$ cat src/rtl/sipo_pkg.sv
// Shared types and helpers for the serial-in / parallel-out deserializer.
// Latency: n/a (declarations only).
// Backpressure: n/a (declarations only).
package sipo_pkg;

   // Receive FSM states; PARITY is only entered when SIPO_PARITY_EN is defined.
   typedef enum logic [1:0] {
      IDLE   = 2'd0,
      SHIFT  = 2'd1,
      PARITY = 2'd2
   } state_t;

   // Bit counter width able to hold the value WIDTH.
   function automatic int cnt_w(input int width);
      return $clog2(width + 1);
   endfunction

endpackage

$ cat src/rtl/sipo_deserializer_if.sv
// Serial link input plus parallel valid/ready output of the deserializer.
// Latency: n/a (wires only).
// Backpressure: dout_ready from the consumer side; the serial side has none.
//   master : link driver / consumer (drives clken, si, sof, dout_ready)
//   slave  : deserializer (drives dout, dout_valid, frame_abort, overrun, parity_err)
interface sipo_deserializer_if #(
   parameter int WIDTH = 8
);
   logic             clken;
   logic             si;
   logic             sof;
   logic [WIDTH-1:0] dout;
   logic             dout_valid;
   logic             dout_ready;
   logic             frame_abort;
   logic             overrun;
   logic             parity_err;

   modport master (
      output clken, si, sof, dout_ready,
      input  dout, dout_valid, frame_abort, overrun, parity_err
   );

   modport slave (
      input  clken, si, sof, dout_ready,
      output dout, dout_valid, frame_abort, overrun, parity_err
   );
endinterface

$ cat src/rtl/sipo_out_stage.sv
// Single-entry valid/ready holding register for assembled words, with sticky overrun.
// Latency: a word offered on in_vld is visible on out_vld/out_dat the next clk.
// Backpressure: none upstream; a word arriving while full and not being drained is dropped and sets overrun.
//   ports: clk, rst, in_vld/in_dat/in_par (word strobe), out_vld/out_rdy/out_dat/out_par, overrun
module sipo_out_stage
   import sipo_pkg::*;
#(
   parameter int WIDTH = 8
) (
   input  logic             clk,
   input  logic             rst,
   input  logic             in_vld,
   input  logic [WIDTH-1:0] in_dat,
   input  logic             in_par,
   output logic [WIDTH-1:0] out_dat,
   output logic             out_vld,
   input  logic             out_rdy,
   output logic             out_par,
   output logic             overrun
);

   always_ff @(posedge clk or posedge rst) begin
      if (rst) begin
         out_dat <= '0;
         out_vld <= 1'b0;
         out_par <= 1'b0;
         overrun <= 1'b0;
      end else begin
         if (in_vld) begin
            // The slot is free either when empty or when it drains on this very edge.
            if (!out_vld || out_rdy) begin
               out_dat <= in_dat;
               out_par <= in_par;
               out_vld <= 1'b1;
            end else begin
               overrun <= 1'b1;
            end
         end else if (out_vld && out_rdy) begin
            out_vld <= 1'b0;
         end
      end
   end

endmodule

$ cat src/rtl/sipo_deserializer.sv
// Assembles a clken-qualified serial stream framed by sof into WIDTH-bit words.
// Latency: dout_valid rises one clk after the last bit (or the parity bit with SIPO_PARITY_EN) is sampled.
// Backpressure: one holding word; a completed word is dropped (overrun set) if the previous one is still unread.
//   ports: clk, rst (async, active-high), bus (slave modport: clken/si/sof in, dout/dout_valid/dout_ready,
//          frame_abort, overrun, parity_err). Optional macro SIPO_PARITY_EN adds an even-parity bit per frame.
module sipo_deserializer
   import sipo_pkg::*;
#(
   parameter int WIDTH     = 8,
   parameter bit MSB_FIRST = 1'b1
) (
   input  logic                clk,
   input  logic                rst,
   sipo_deserializer_if.slave  bus
);

   localparam int CNT_W = cnt_w(WIDTH);
   typedef logic [CNT_W-1:0] cnt_t;
   localparam cnt_t LAST_BIT = cnt_t'(WIDTH - 1);
   localparam cnt_t ONE      = cnt_t'(1);

   state_t           state;
   cnt_t             cnt;
   logic [WIDTH-1:0] shreg;
   logic             abort_q;

   logic [WIDTH-1:0] shift_nxt;
   logic [WIDTH-1:0] first_bit;
   logic             word_vld;
   logic [WIDTH-1:0] word_dat;
   logic             word_par;

   // MSB-first shifts left with si entering bit 0; LSB-first shifts right with si entering
   // the top bit. Either way the first bit ends up at its final position after WIDTH samples.
   always_comb begin
      shift_nxt = '0;
      first_bit = '0;
      if (MSB_FIRST) begin
         shift_nxt = {shreg[WIDTH-2:0], bus.si};
         first_bit = {{(WIDTH-1){1'b0}}, bus.si};
      end else begin
         shift_nxt = {bus.si, shreg[WIDTH-1:1]};
         first_bit = {bus.si, {(WIDTH-1){1'b0}}};
      end
   end

   // Completion strobe: the word is handed to the output stage on the same edge that samples
   // the final bit, so it is taken from the next-shift value rather than the register.
   always_comb begin
      word_vld = 1'b0;
      word_dat = '0;
      word_par = 1'b0;
`ifdef SIPO_PARITY_EN
      word_vld = bus.clken & ~bus.sof & (state == PARITY);
      word_dat = shreg;
      // Even parity: data bits XOR parity bit must be zero for a clean frame.
      word_par = (^shreg) ^ bus.si;
`else
      word_vld = bus.clken & ~bus.sof & (state == SHIFT) & (cnt == LAST_BIT);
      word_dat = shift_nxt;
`endif
   end

   always_ff @(posedge clk or posedge rst) begin
      if (rst) begin
         state   <= IDLE;
         cnt     <= '0;
         shreg   <= '0;
         abort_q <= 1'b0;
      end else begin
         abort_q <= 1'b0;
         if (bus.clken) begin
            case (state)
               IDLE: begin
                  if (bus.sof) begin
                     shreg <= first_bit;
                     cnt   <= ONE;
                     state <= SHIFT;
                  end
               end
               SHIFT: begin
                  if (bus.sof) begin
                     // Restart: partial word is discarded, si is the new bit 0.
                     shreg   <= first_bit;
                     cnt     <= ONE;
                     abort_q <= 1'b1;
                  end else begin
                     shreg <= shift_nxt;
                     if (cnt == LAST_BIT) begin
`ifdef SIPO_PARITY_EN
                        cnt   <= cnt + ONE;
                        state <= PARITY;
`else
                        cnt   <= '0;
                        state <= IDLE;
`endif
                     end else begin
                        cnt <= cnt + ONE;
                     end
                  end
               end
`ifdef SIPO_PARITY_EN
               PARITY: begin
                  if (bus.sof) begin
                     shreg   <= first_bit;
                     cnt     <= ONE;
                     state   <= SHIFT;
                     abort_q <= 1'b1;
                  end else begin
                     cnt   <= '0;
                     state <= IDLE;
                  end
               end
`endif
               default: begin
                  state <= IDLE;
                  cnt   <= '0;
               end
            endcase
         end
      end
   end

   assign bus.frame_abort = abort_q;

   sipo_out_stage #(
      .WIDTH (WIDTH)
   ) u_out_stage (
      .clk     (clk),
      .rst     (rst),
      .in_vld  (word_vld),
      .in_dat  (word_dat),
      .in_par  (word_par),
      .out_dat (bus.dout),
      .out_vld (bus.dout_valid),
      .out_rdy (bus.dout_ready),
      .out_par (bus.parity_err),
      .overrun (bus.overrun)
   );

endmodule
$ cat src/flat_wrapper.sv
// flat-port wrapper written by rule: the top's interface ports become plain ports
module sipo_deserializer_flat import sipo_pkg::*;
#(
   parameter int WIDTH     = 8,
   parameter bit MSB_FIRST = 1'b1
)
  (clk, rst, bus_clken, bus_si, bus_sof, bus_dout_ready, bus_dout, bus_dout_valid, bus_frame_abort, bus_overrun, bus_parity_err);
  sipo_deserializer_if #(.WIDTH(WIDTH)) bus_i ();
  input  logic clk;
  input  logic rst;
  input wire logic [$bits(bus_i.clken)-1:0] bus_clken;
  input wire logic [$bits(bus_i.si)-1:0] bus_si;
  input wire logic [$bits(bus_i.sof)-1:0] bus_sof;
  input wire logic [$bits(bus_i.dout_ready)-1:0] bus_dout_ready;
  output wire logic [$bits(bus_i.dout)-1:0] bus_dout;
  output wire logic [$bits(bus_i.dout_valid)-1:0] bus_dout_valid;
  output wire logic [$bits(bus_i.frame_abort)-1:0] bus_frame_abort;
  output wire logic [$bits(bus_i.overrun)-1:0] bus_overrun;
  output wire logic [$bits(bus_i.parity_err)-1:0] bus_parity_err;
  assign bus_i.clken = bus_clken;
  assign bus_i.si = bus_si;
  assign bus_i.sof = bus_sof;
  assign bus_i.dout_ready = bus_dout_ready;
  assign bus_dout = bus_i.dout;
  assign bus_dout_valid = bus_i.dout_valid;
  assign bus_frame_abort = bus_i.frame_abort;
  assign bus_overrun = bus_i.overrun;
  assign bus_parity_err = bus_i.parity_err;
  sipo_deserializer #(.WIDTH(WIDTH), .MSB_FIRST(MSB_FIRST)) u_core (.clk(clk), .rst(rst), .bus(bus_i));
endmodule
$ cat config.mk
export PLATFORM = asap7
export DESIGN_NAME = sipo_deserializer_flat
export DESIGN_NICKNAME = d
export VERILOG_FILES = /design/src/rtl/sipo_pkg.sv /design/src/rtl/sipo_deserializer_if.sv /design/src/rtl/sipo_out_stage.sv /design/src/rtl/sipo_deserializer.sv /design/src/flat_wrapper.sv
export SDC_FILE = /design/constraint.sdc
export NUM_CORES = 1
export LEC_CHECK = 0
export BUFFER_PORTS_ARGS = -buffer_cell BUFx2_ASAP7_75t_R
export CORE_ASPECT_RATIO = 1.2
export CORE_MARGIN = 1
export CORE_UTILIZATION = 55
export CORNER = BC
export DETAILED_ROUTE_END_ITERATION = 10
export GPL_ROUTABILITY_DRIVEN = 0
export GPL_TIMING_DRIVEN = 1
export PLACE_DENSITY = 0.79
export SLEW_MARGIN = 25
export SYNTH_ARGS = -nofsm -noshare
export SYNTH_HDL_FRONTEND = slang
export SYNTH_SLANG_ARGS = --single-unit
export TNS_END_PERCENT = 30
$ cat constraint.sdc
# times in ps, capacitances in fF
create_clock -name clk -period 320 [get_ports clk]
set_clock_uncertainty 10 [all_clocks]
set_input_delay 0 -clock clk [delete_from_list [all_inputs] [get_ports clk]]
set_output_delay 0 -clock clk [all_outputs]
set_load 0.5 [all_outputs]
==> metrics, run 1 <==
status finished, final reports clean; Leakage 8.57 nW; Clock Pin Slew Worst Setup and Hold Paths 28 ps; hold crit path type input pin to flop; #FFs+latches synth 23; area of the die 54.4 µm²; CTS tree built; Die Span Y 7.88 µm; yosys warns 1; Area Overhead vs Synth 25.2%; largest net degree at the start of global routing 24; Net Sw Power 0.0924 mW; Worst R2R Setup Slack 140 ps; main combinational cell family by area after synthesis compound AO/OA/AOI/OAI gates; number of global-route vias before repair 980; WP data required 332 ps; max frequency 5560 MHz; drt total wl 261 µm; XOR/XNOR share of the synthesized area 0%; most numerous cell in the Yosys netlist DFFASRHQNx1; clock latency on the worst-skew pair 35 ps; clock sinks 23; Syn Area/Cell 0.162 µm²; # rows 21; Crit. path cell count 4; Final min period 180 ps; clk root buf BUFx2; Tcrit/Tclk final 56.2%; CP Launch Type flop; synth top area cells DFFASRHQNx1 (55%), AOI21x1 (8.1%), OAI22x1 (5.5%); IO Count 18; First-pass DRT Iterations 2; CORE AREA 27.6 µm²; Pins Over Slew Limit 0; Clk pwr share 17.0%; Hold Path Depth 5; ys flop type DFFASRHQNx1; post-synthesis compound-gate area fraction 18.6%; Core Util, Final 72.1%; Yosys cell types 23; Comb power frac 28.2%; worst-case reg-to-reg path depth 4; WS Path Type flop to flop; DP HPWL 191 µm; # Max-Cap Violations 0; setup bufs post-CTS 0; wire length of the first global-routing pass 429 µm; Rel. slew slack 55.4%; RSZ-0062 raised after global routing false; Initial Utilization 57.6%; Mapped Cells 98; I/O Buffers 16; setup tns final 0 ps; cts bufs inserted 3; Nets 155; DIE WIDTH 6.90 µm; Pwr Density 14,000 nW/µm²; Final ANT Viol Nets 0; total grt overflow 0; Setup crit end kind flop; CP max-delay cell DFFASRHQNx1; IR drop worst, VDD 5.76 mV; area leader, netlist DFFASRHQNx1; Setup-failing EPs final 0; Crit Path Max Fanout 10; worst slew pin tran 143 ps; 1st-iter DRT viols 6; WL per Instance 1.37 µm; Hold Buf Count CTS 15; CP cell instances INVx2 -> AND3x1 -> NAND3x2 -> AOI21x1; synth cell count leaders DFFASRHQNx1 (23), INVx1 (15), AOI21x1 (11); Reg power frac 54.7%; post-synthesis adder-cell area fraction 0%; CP top delay family simple AND/OR/NAND/NOR gates; final hold violation count 0; vias post-DR 1,005; diodes inserted 0; Net Sw Frac 33.2%; Pint 0.186 mW; Mapped Area 15.9 µm²; WP buf/inv 1; post-CTS sizing 0; CTS Buffer Depth 2; CP max stage delay 61 ps; Seq/Total Area, Yosys 55.0%; Async SR Flop Fraction 100%; Via density 5.29; Simple-Gate Fraction of Synth Area 16.4%; DRC violations left 0; critical path arrival 191 ps; H-tree depth 1; fraction of layout cells with a size suffix above 1 31.1%; gr usage total 6.17%; top-area cell type share of the netlist area 55.0%
## kinds of logic (layout without fill, tap and decap cells)
family	count (synthesis)	count (layout)
AND/OR/NAND/NOR	24	24
AO/OA/AOI/OAI	25	25
flip-flops	23	23
other	2	24
buffers and inverters	24	52
## cell usage in the layout, fill, tap and decap left out, types with 3 or more instances in the layout
| cell type | Yosys | final |
|---|---|---|
| BUFx2 | 3 | 35 |
| TIEHIx1 | 1 | 23 |
| NOR2x1 | 3 | 3 |
| OA21x2 | 4 | 4 |
| DFFASRHQNx1 | 23 | 23 |
| NAND2x1 | 3 | 3 |
| OAI22x1 | 6 | 6 |
| AND3x1 | 3 | 3 |
| AOI21x1 | 11 | 11 |
| AO21x1 | 3 | 3 |
| AND4x1 | 8 | 8 |
| INVx1 | 15 | 15 |
## through the flow
stage / cells / instance area (µm²) / setup WS [ps] / total power [mW] / hold slack [ps]
final: 190 / 19.9 / 140 / 0.279 / 4.35
after global routing: 190 / 19.9 / 136 / 0.288 / 3.71
after CTS: 190 / 19.9 / 143 / 0.281 / 2.85
after detailed placement: 171 / 18.5 / 147 / 0.230 / 8.91
after global placement: 171 / 18.5 / 151 / 0.228 / 8.05
after floorplan: 120 / 16.8 / 167 / 0.205 / -10.7
## power by group through the flow
stage               combinational, mW  sequential [mW]  clock, mW
floorplan                      0.0522            0.153          0
global placement               0.0728            0.155          0
detailed placement             0.0743            0.156          0
CTS                            0.0793            0.153     0.0487
global route                   0.0832            0.154     0.0506
finish                         0.0787            0.152     0.0474
## final timing paths
kind | from | to
worst max register to register | u_core.state[0]$_DFFE_PP0P_ | u_core.u_out_stage.out_dat[4]$_DFFE_PP0P_
max in group asynchronous | rst | u_core.cnt[1]$_DFFE_PP0P_
worst min register to register | u_core.u_out_stage.overrun$_DFFE_PP0P_ | u_core.u_out_stage.overrun$_DFFE_PP0P_
worst max-delay path | u_core.state[0]$_DFFE_PP0P_ | u_core.u_out_stage.out_dat[4]$_DFFE_PP0P_
min in group asynchronous | rst | u_core.u_out_stage.overrun$_DFFE_PP0P_
worst min-delay path | bus_si | u_core.shreg[0]$_DFFE_PP0P_
## registers in the layout, indices dropped and copies added, names as in the netlist
name / cells
u_core.u_out_stage.out_dat: 8
u_core.shreg: 7
u_core.cnt: 4
u_core.bus.frame_abort: 1
u_core.state: 1
u_core.u_out_stage.out_vld: 1
u_core.u_out_stage.overrun: 1
## worst min-delay path: stages
cell and delay (ps):
BUFx2 10, BUFx2 12, BUFx2 13, OA21x2 16, BUFx2 12
## cell type report
type,count,area [µm²]
sequential,23,8.72
tap,42,1.22
timing repair buffer,31,2.26
tie,24,1.05
multi-input combinational,49,5.54
clock buffer,4,0.292
inverter,17,0.773
fill,152,7.70
## per-layer routing
metal	up-vias	global-route usage (%)	routed length, µm
M1	396	-	-
M7	-	0	0
M4	12	1.88	14
M6	0	0	0
M2	558	11.2	85
M3	39	15.1	154
M5	0	1.61	7
(Power assumes the default switching activity.)
==> run 2: changes to the inputs <==
==> constraint.sdc (replaced) <==
# times in ps, capacitances in fF
create_clock -name clk -period 190 [get_ports clk]
set_clock_uncertainty 10 [all_clocks]
set_input_delay 0 -clock clk [delete_from_list [all_inputs] [get_ports clk]]
set_output_delay 0 -clock clk [all_outputs]
set_load 0.5 [all_outputs]
==> metrics, run 2 (synthesis gave the netlist of run 1 again) <==
Nets 156; Net Sw Frac 33.3%; setup slack at placement 32.2 ps; WL per Instance 1.37 µm; GR peak layer M3; max frequency 6100 MHz; First-pass DRT Iterations 2; Leakage 8.66 nW; CTS Buffer Depth 2; hold crit path type input pin to flop; H-tree depth 1; clk root buf BUFx2; gr usage total 6.43%; setup bufs post-CTS 0; WS Path Type flop to flop; Top Registers u_core.u_out_stage.out_dat: 8 flops, u_core.shreg: 7 flops, u_core.cnt: 4 flops; GR Util M2 12.4%; Die Span Y 7.88 µm; I/O Buffers 16; Area Overhead vs Synth 25.7%; M4 global-route usage 1.96%; fin worst setup slack 26.2 ps; Tcrit/Tclk final 86.2%; Net Sw Power 0.158 mW; Rel. slew slack 57.6%; Fillers 150; Pwr Density 23,700 nW/µm²; area of the die 54.4 µm²; CTS tree built; CORE AREA 27.6 µm²; IR drop worst, VDD 12.1 mV; Final min period 164 ps; Clock Pin Slew Worst Setup and Hold Paths 28 ps; drt total wl 261 µm; largest net degree at the start of global routing 24; FF-to-FF Start u_core.state[0]$_DFFE_PP0P_; grt M3 use 14.3%; WP data required 202 ps; # rows 21; Setup-failing EPs final 0; total power 0.472 mW; fraction of layout cells with a size suffix above 1 31.5%; DIE WIDTH 6.90 µm; Pins Over Slew Limit 0; diodes inserted 0; DP HPWL 194 µm; Via density 5.44; # Max-Cap Violations 0; Reg with most FFs u_core.u_out_stage.out_dat; Final ANT Viol Nets 0; clock latency on the worst-skew pair 35 ps; clock sinks 23; number of global-route vias before repair 995; Setup crit end kind flop; min-delay src bus_dout_ready; final hold violation count 0; worst slew pin tran 136 ps; Crit Path Max Fanout 10; critical path arrival 176 ps; vias post-DR 1,039; CP Launch Type flop; IO Count 18; status finished, final reports clean; Clk pwr share 17.2%; post-CTS sizing 0; Worst Setup SP u_core.state[0]$_DFFE_PP0P_; commonest non-fill, non-tap cell in the layout BUFx2; DRC violations left 0; Pint 0.315 mW; 1st-iter DRT viols 11; Initial Utilization 57.6%; total grt overflow 0; max FFs per register 8; most frequent cells in the layout BUFx2 (35), DFFASRHQNx1 (23), TIEHIx1 (23); Comb power frac 28.6%; Reg power frac 54.2%; wire length of the first global-routing pass 445 µm; RSZ-0062 raised after global routing false; Hold Buf Count CTS 15; cts bufs inserted 3; setup tns final 0 ps
## run 2: final timing paths
check                                                                 end  slack (ps)  cells after the start
worst max register to register  u_core.u_out_stage.out_dat[6]$_DFFE_PP0P_          26                      4
worst min register to register     u_core.u_out_stage.overrun$_DFFE_PP0P_          29                      1
worst max-delay path            u_core.u_out_stage.out_dat[6]$_DFFE_PP0P_          26                      4
worst min-delay path               u_core.u_out_stage.out_vld$_DFFE_PP0P_           3                      5
min in group asynchronous          u_core.u_out_stage.overrun$_DFFE_PP0P_           8                      4
max in group asynchronous                     u_core.shreg[4]$_DFFE_PP0P_         139                      4
## run 2: through the flow
stage | instances | cell area, µm² | hold slack [ps] | utilization (%)
after detailed placement | 172 | 18.6 | 7.91 | 67.4
after global routing | 191 | 19.9 | 2.68 | 72.4
after floorplan | 120 | 16.8 | -10.7 | -
after CTS | 191 | 19.9 | 3.00 | 72.4
after global placement | 172 | 18.6 | 8.01 | 67.4
final | 191 | 19.9 | 2.89 | 72.4
## run 2: cell type report
class | count | area (µm²) | share of cell area (%)
tie | 24 | 1.05 | 5.26
timing repair buffer | 32 | 2.35 | 11.8
inverter | 17 | 0.773 | 3.87
tap | 42 | 1.22 | 6.14
multi-input combinational | 49 | 5.54 | 27.8
sequential | 23 | 8.72 | 43.7
clock buffer | 4 | 0.292 | 1.46
## run 2: power by group through the flow
stage	Clock [mW]	Sequential (mW)	Combinational, mW
after floorplan	0	0.257	0.0879
after global placement	0	0.260	0.125
after detailed placement	0	0.262	0.128
after CTS	0.0825	0.257	0.136
after global routing	0.0860	0.259	0.144
final	0.0812	0.256	0.135
## run 2: layer usage
metal,vias up,share of wire (%),wire (µm)
M1,398,-,-
M2,581,35,92
M3,48,54,141
M4,12,5.7,15
M5,0,4.2,11
M6,0,0,0
M7,-,0,0
## run 2: worst max-delay path, stage by stage (launching register included)
cell and delay, ps:
DFFASRHQNx1 49, INVx2 11, AND3x1 43, NAND3x2 23, AOI21x1 13
==> run 3: changes to the inputs <==
--- a/config.mk
+++ b/config.mk
@@ -5,6 +5,7 @@
 export SDC_FILE = /design/constraint.sdc
 export NUM_CORES = 1
 export LEC_CHECK = 0
+export ABC_AREA = 1
 export BUFFER_PORTS_ARGS = -buffer_cell BUFx2_ASAP7_75t_R
 export CORE_ASPECT_RATIO = 1.2
 export CORE_MARGIN = 1
@@ -13,7 +14,7 @@
 export DETAILED_ROUTE_END_ITERATION = 10
 export GPL_ROUTABILITY_DRIVEN = 0
 export GPL_TIMING_DRIVEN = 1
-export PLACE_DENSITY = 0.79
+export PLACE_DENSITY = 0.78
 export SLEW_MARGIN = 25
 export SYNTH_ARGS = -nofsm -noshare
 export SYNTH_HDL_FRONTEND = slang
==> metrics, run 3 <==
status finished, final reports clean; vias post-DR 1,091; ys flop type DFFASRHQNx1; final hold violation count 0; synth cell count leaders INVx1 (24), DFFASRHQNx1 (23), NAND2x2 (10), OAI21x1 (10); Mapped Area 17.2 µm²; area of the die 57.8 µm²; CP max stage delay 56 ps; I/O Buffers 16; worst slew pin tran 138 ps; Seq/Total Area, Yosys 50.6%; Crit Path Max Fanout 10; most numerous cell in the Yosys netlist INVx1; CORE AREA 30.2 µm²; # Max-Cap Violations 0; Yosys cell types 17; Area Overhead vs Synth 27.5%; Tcrit/Tclk final 97.5%; top-area cell type share of the netlist area 50.6%; H-tree depth 1; total grt overflow 0; Async SR Flop Fraction 100%; largest net degree at the start of global routing 24; most frequent cells in the layout BUFx2 (35), INVx1 (24), DFFASRHQNx1 (23), TIEHIx1 (23); cts bufs inserted 3; Top Registers u_core.u_out_stage.out_dat: 8 flops, u_core.shreg: 7 flops, u_core.cnt: 4 flops; Clock Pin Slew Worst Setup and Hold Paths 28 ps; wire length of the first global-routing pass 469 µm; DP HPWL 197 µm; WS Path Type flop to flop; WP data required 206 ps; final non-filler cell area 22.0 µm²; fraction of layout cells with a size suffix above 1 34.5%; CP Launch Type flop; synth top area cells DFFASRHQNx1 (51%), NAND2x2 (8.5%), NAND3x1 (7.5%); CP cell instances NOR2x2 -> NAND2x2 -> INVx4 -> NAND2x2 -> OAI21x1 -> NAND2x2 -> BUFx2; max FFs per register 8; Mapped Cells 112; Reg with most FFs u_core.u_out_stage.out_dat; clock latency on the worst-skew pair 35 ps; Setup-failing EPs final 0; max frequency 5400 MHz; gr usage total 6.32%; area leader, netlist DFFASRHQNx1; Nets 175; First-pass DRT Iterations 2; WL M3 152 µm; IR drop worst, VDD 9.53 mV; clock sinks 23; critical path arrival 201 ps; Pwr Density 19,600 nW/µm²; Final ANT Viol Nets 0; CP max-delay cell DFFASRHQNx1; WL per Instance 1.27 µm; most frequent cell on the critical path NAND2x2; commonest non-fill, non-tap cell in the layout BUFx2; #FFs+latches synth 23; DRC violations left 0; Pins Over Slew Limit 0; Via density 5.15; M2 Wirelength 91 µm; final hold slack 3.31 ps; 1st-iter DRT viols 40; drt total wl 269 µm; CTS Buffer Depth 2; # rows 22; Placement Cell Area 20.5 µm²; Leakage 9.56 nW; WL M4 14 µm; Rel. slew slack 56.8%; total power 0.430 mW; post-CTS sizing 0; Setup crit end kind flop; number of global-route vias before repair 1,063; IO Count 18; Syn Area/Cell 0.154 µm²; Initial Utilization 57.1%; clk root buf BUFx2; diodes inserted 0; Die Span Y 8.13 µm; yosys warns 1; Final min period 185 ps; DIE WIDTH 7.11 µm; CTS tree built; setup tns final 0 ps; hold crit path type input pin to flop
==> run 3: cell types whose count changed in the layout (fill, tap and decap cells not counted), sizes merged, moves of 6 or more <==
cell / delta
AND4: -8
AO22: +6
AOI21: -11
INV: +10
NAND2: +11
NAND3: +7
NOR2: +7
OAI21: +9
OAI22: -6
==> run 3: area by class of cell <==
type,instances,area (µm²)
sequential,23,8.72
timing repair buffer,32,2.35
inverter,27,1.25
multi-input combinational,58,7.01
tap,44,1.28
clock buffer,4,0.292
tie,24,1.05
fill,167,8.19
==> run 3: repair_timing <==
action                                  4_1_cts  5_1_grt
hold endpoints to repair                     45        0
setup buffers                                 0        1
endpoints found under the setup margin        0        1
hold buffers                                 15        0
==> run 3: critical path, delay by kind of cell, from the launching register on <==
kind,cells,cell delay [ps]
flip-flops,1,56
AO/OA/AOI/OAI,1,15
AND/OR/NAND/NOR,4,67
buffers and inverters,2,23
==> run 3: per-stage QoR <==
step / setup WS, ps / instances / util, %
floorplan: 32.1 / 134 / -
global placement: 23.3 / 192 / 67.9
detailed placement: 20.0 / 192 / 67.9
CTS: 5.48 / 211 / 72.5
global route: -0.113 / 212 / 72.8
finish: 4.67 / 212 / 72.8
==> run 3: worst paths after layout <==
check | start | end | slack, ps | depth (start not counted)
setup / recovery | u_core.state[0]$_DFFE_PP0P_ | u_core.u_out_stage.out_dat[0]$_DFFE_PP0P_ | 5 | 7
hold / removal | bus_si | u_core.shreg[0]$_DFFE_PP0P_ | 3 | 5
setup reg to reg | u_core.state[0]$_DFFE_PP0P_ | u_core.u_out_stage.out_dat[0]$_DFFE_PP0P_ | 5 | 7
hold reg to reg | u_core.cnt[3]$_DFFE_PP0P_ | u_core.cnt[3]$_DFFE_PP0P_ | 36 | 1
max in group asynchronous | rst | u_core.u_out_stage.out_dat[5]$_DFFE_PP0P_ | 138 | 4
min in group asynchronous | rst | u_core.state[0]$_DFFE_PP0P_ | 8 | 4
==> run 3: where the power goes <==
group	leakage (nW)	total [mW]	internal (mW)	switching, mW
registers	2.43	0.188	0.168	0.0194
logic	6.95	0.161	0.0732	0.0880
clock network	0.174	0.0816	0.0283	0.0533
==> run 3: cell families after synthesis <==
group / synth area share [%]
and+or+nand+nor: 26.1
DFF: 50.6
buffers and inverters: 8.13
other: 0.508
AOI/OAI and AO/OA: 14.6
==> run 3: per-layer routing <==
layer	track usage, %	part of all wire [%]
M7	0	0
M6	0	0
M5	2.31	3.7
M4	1.53	5.2
M3	14.3	57
M2	12.3	34
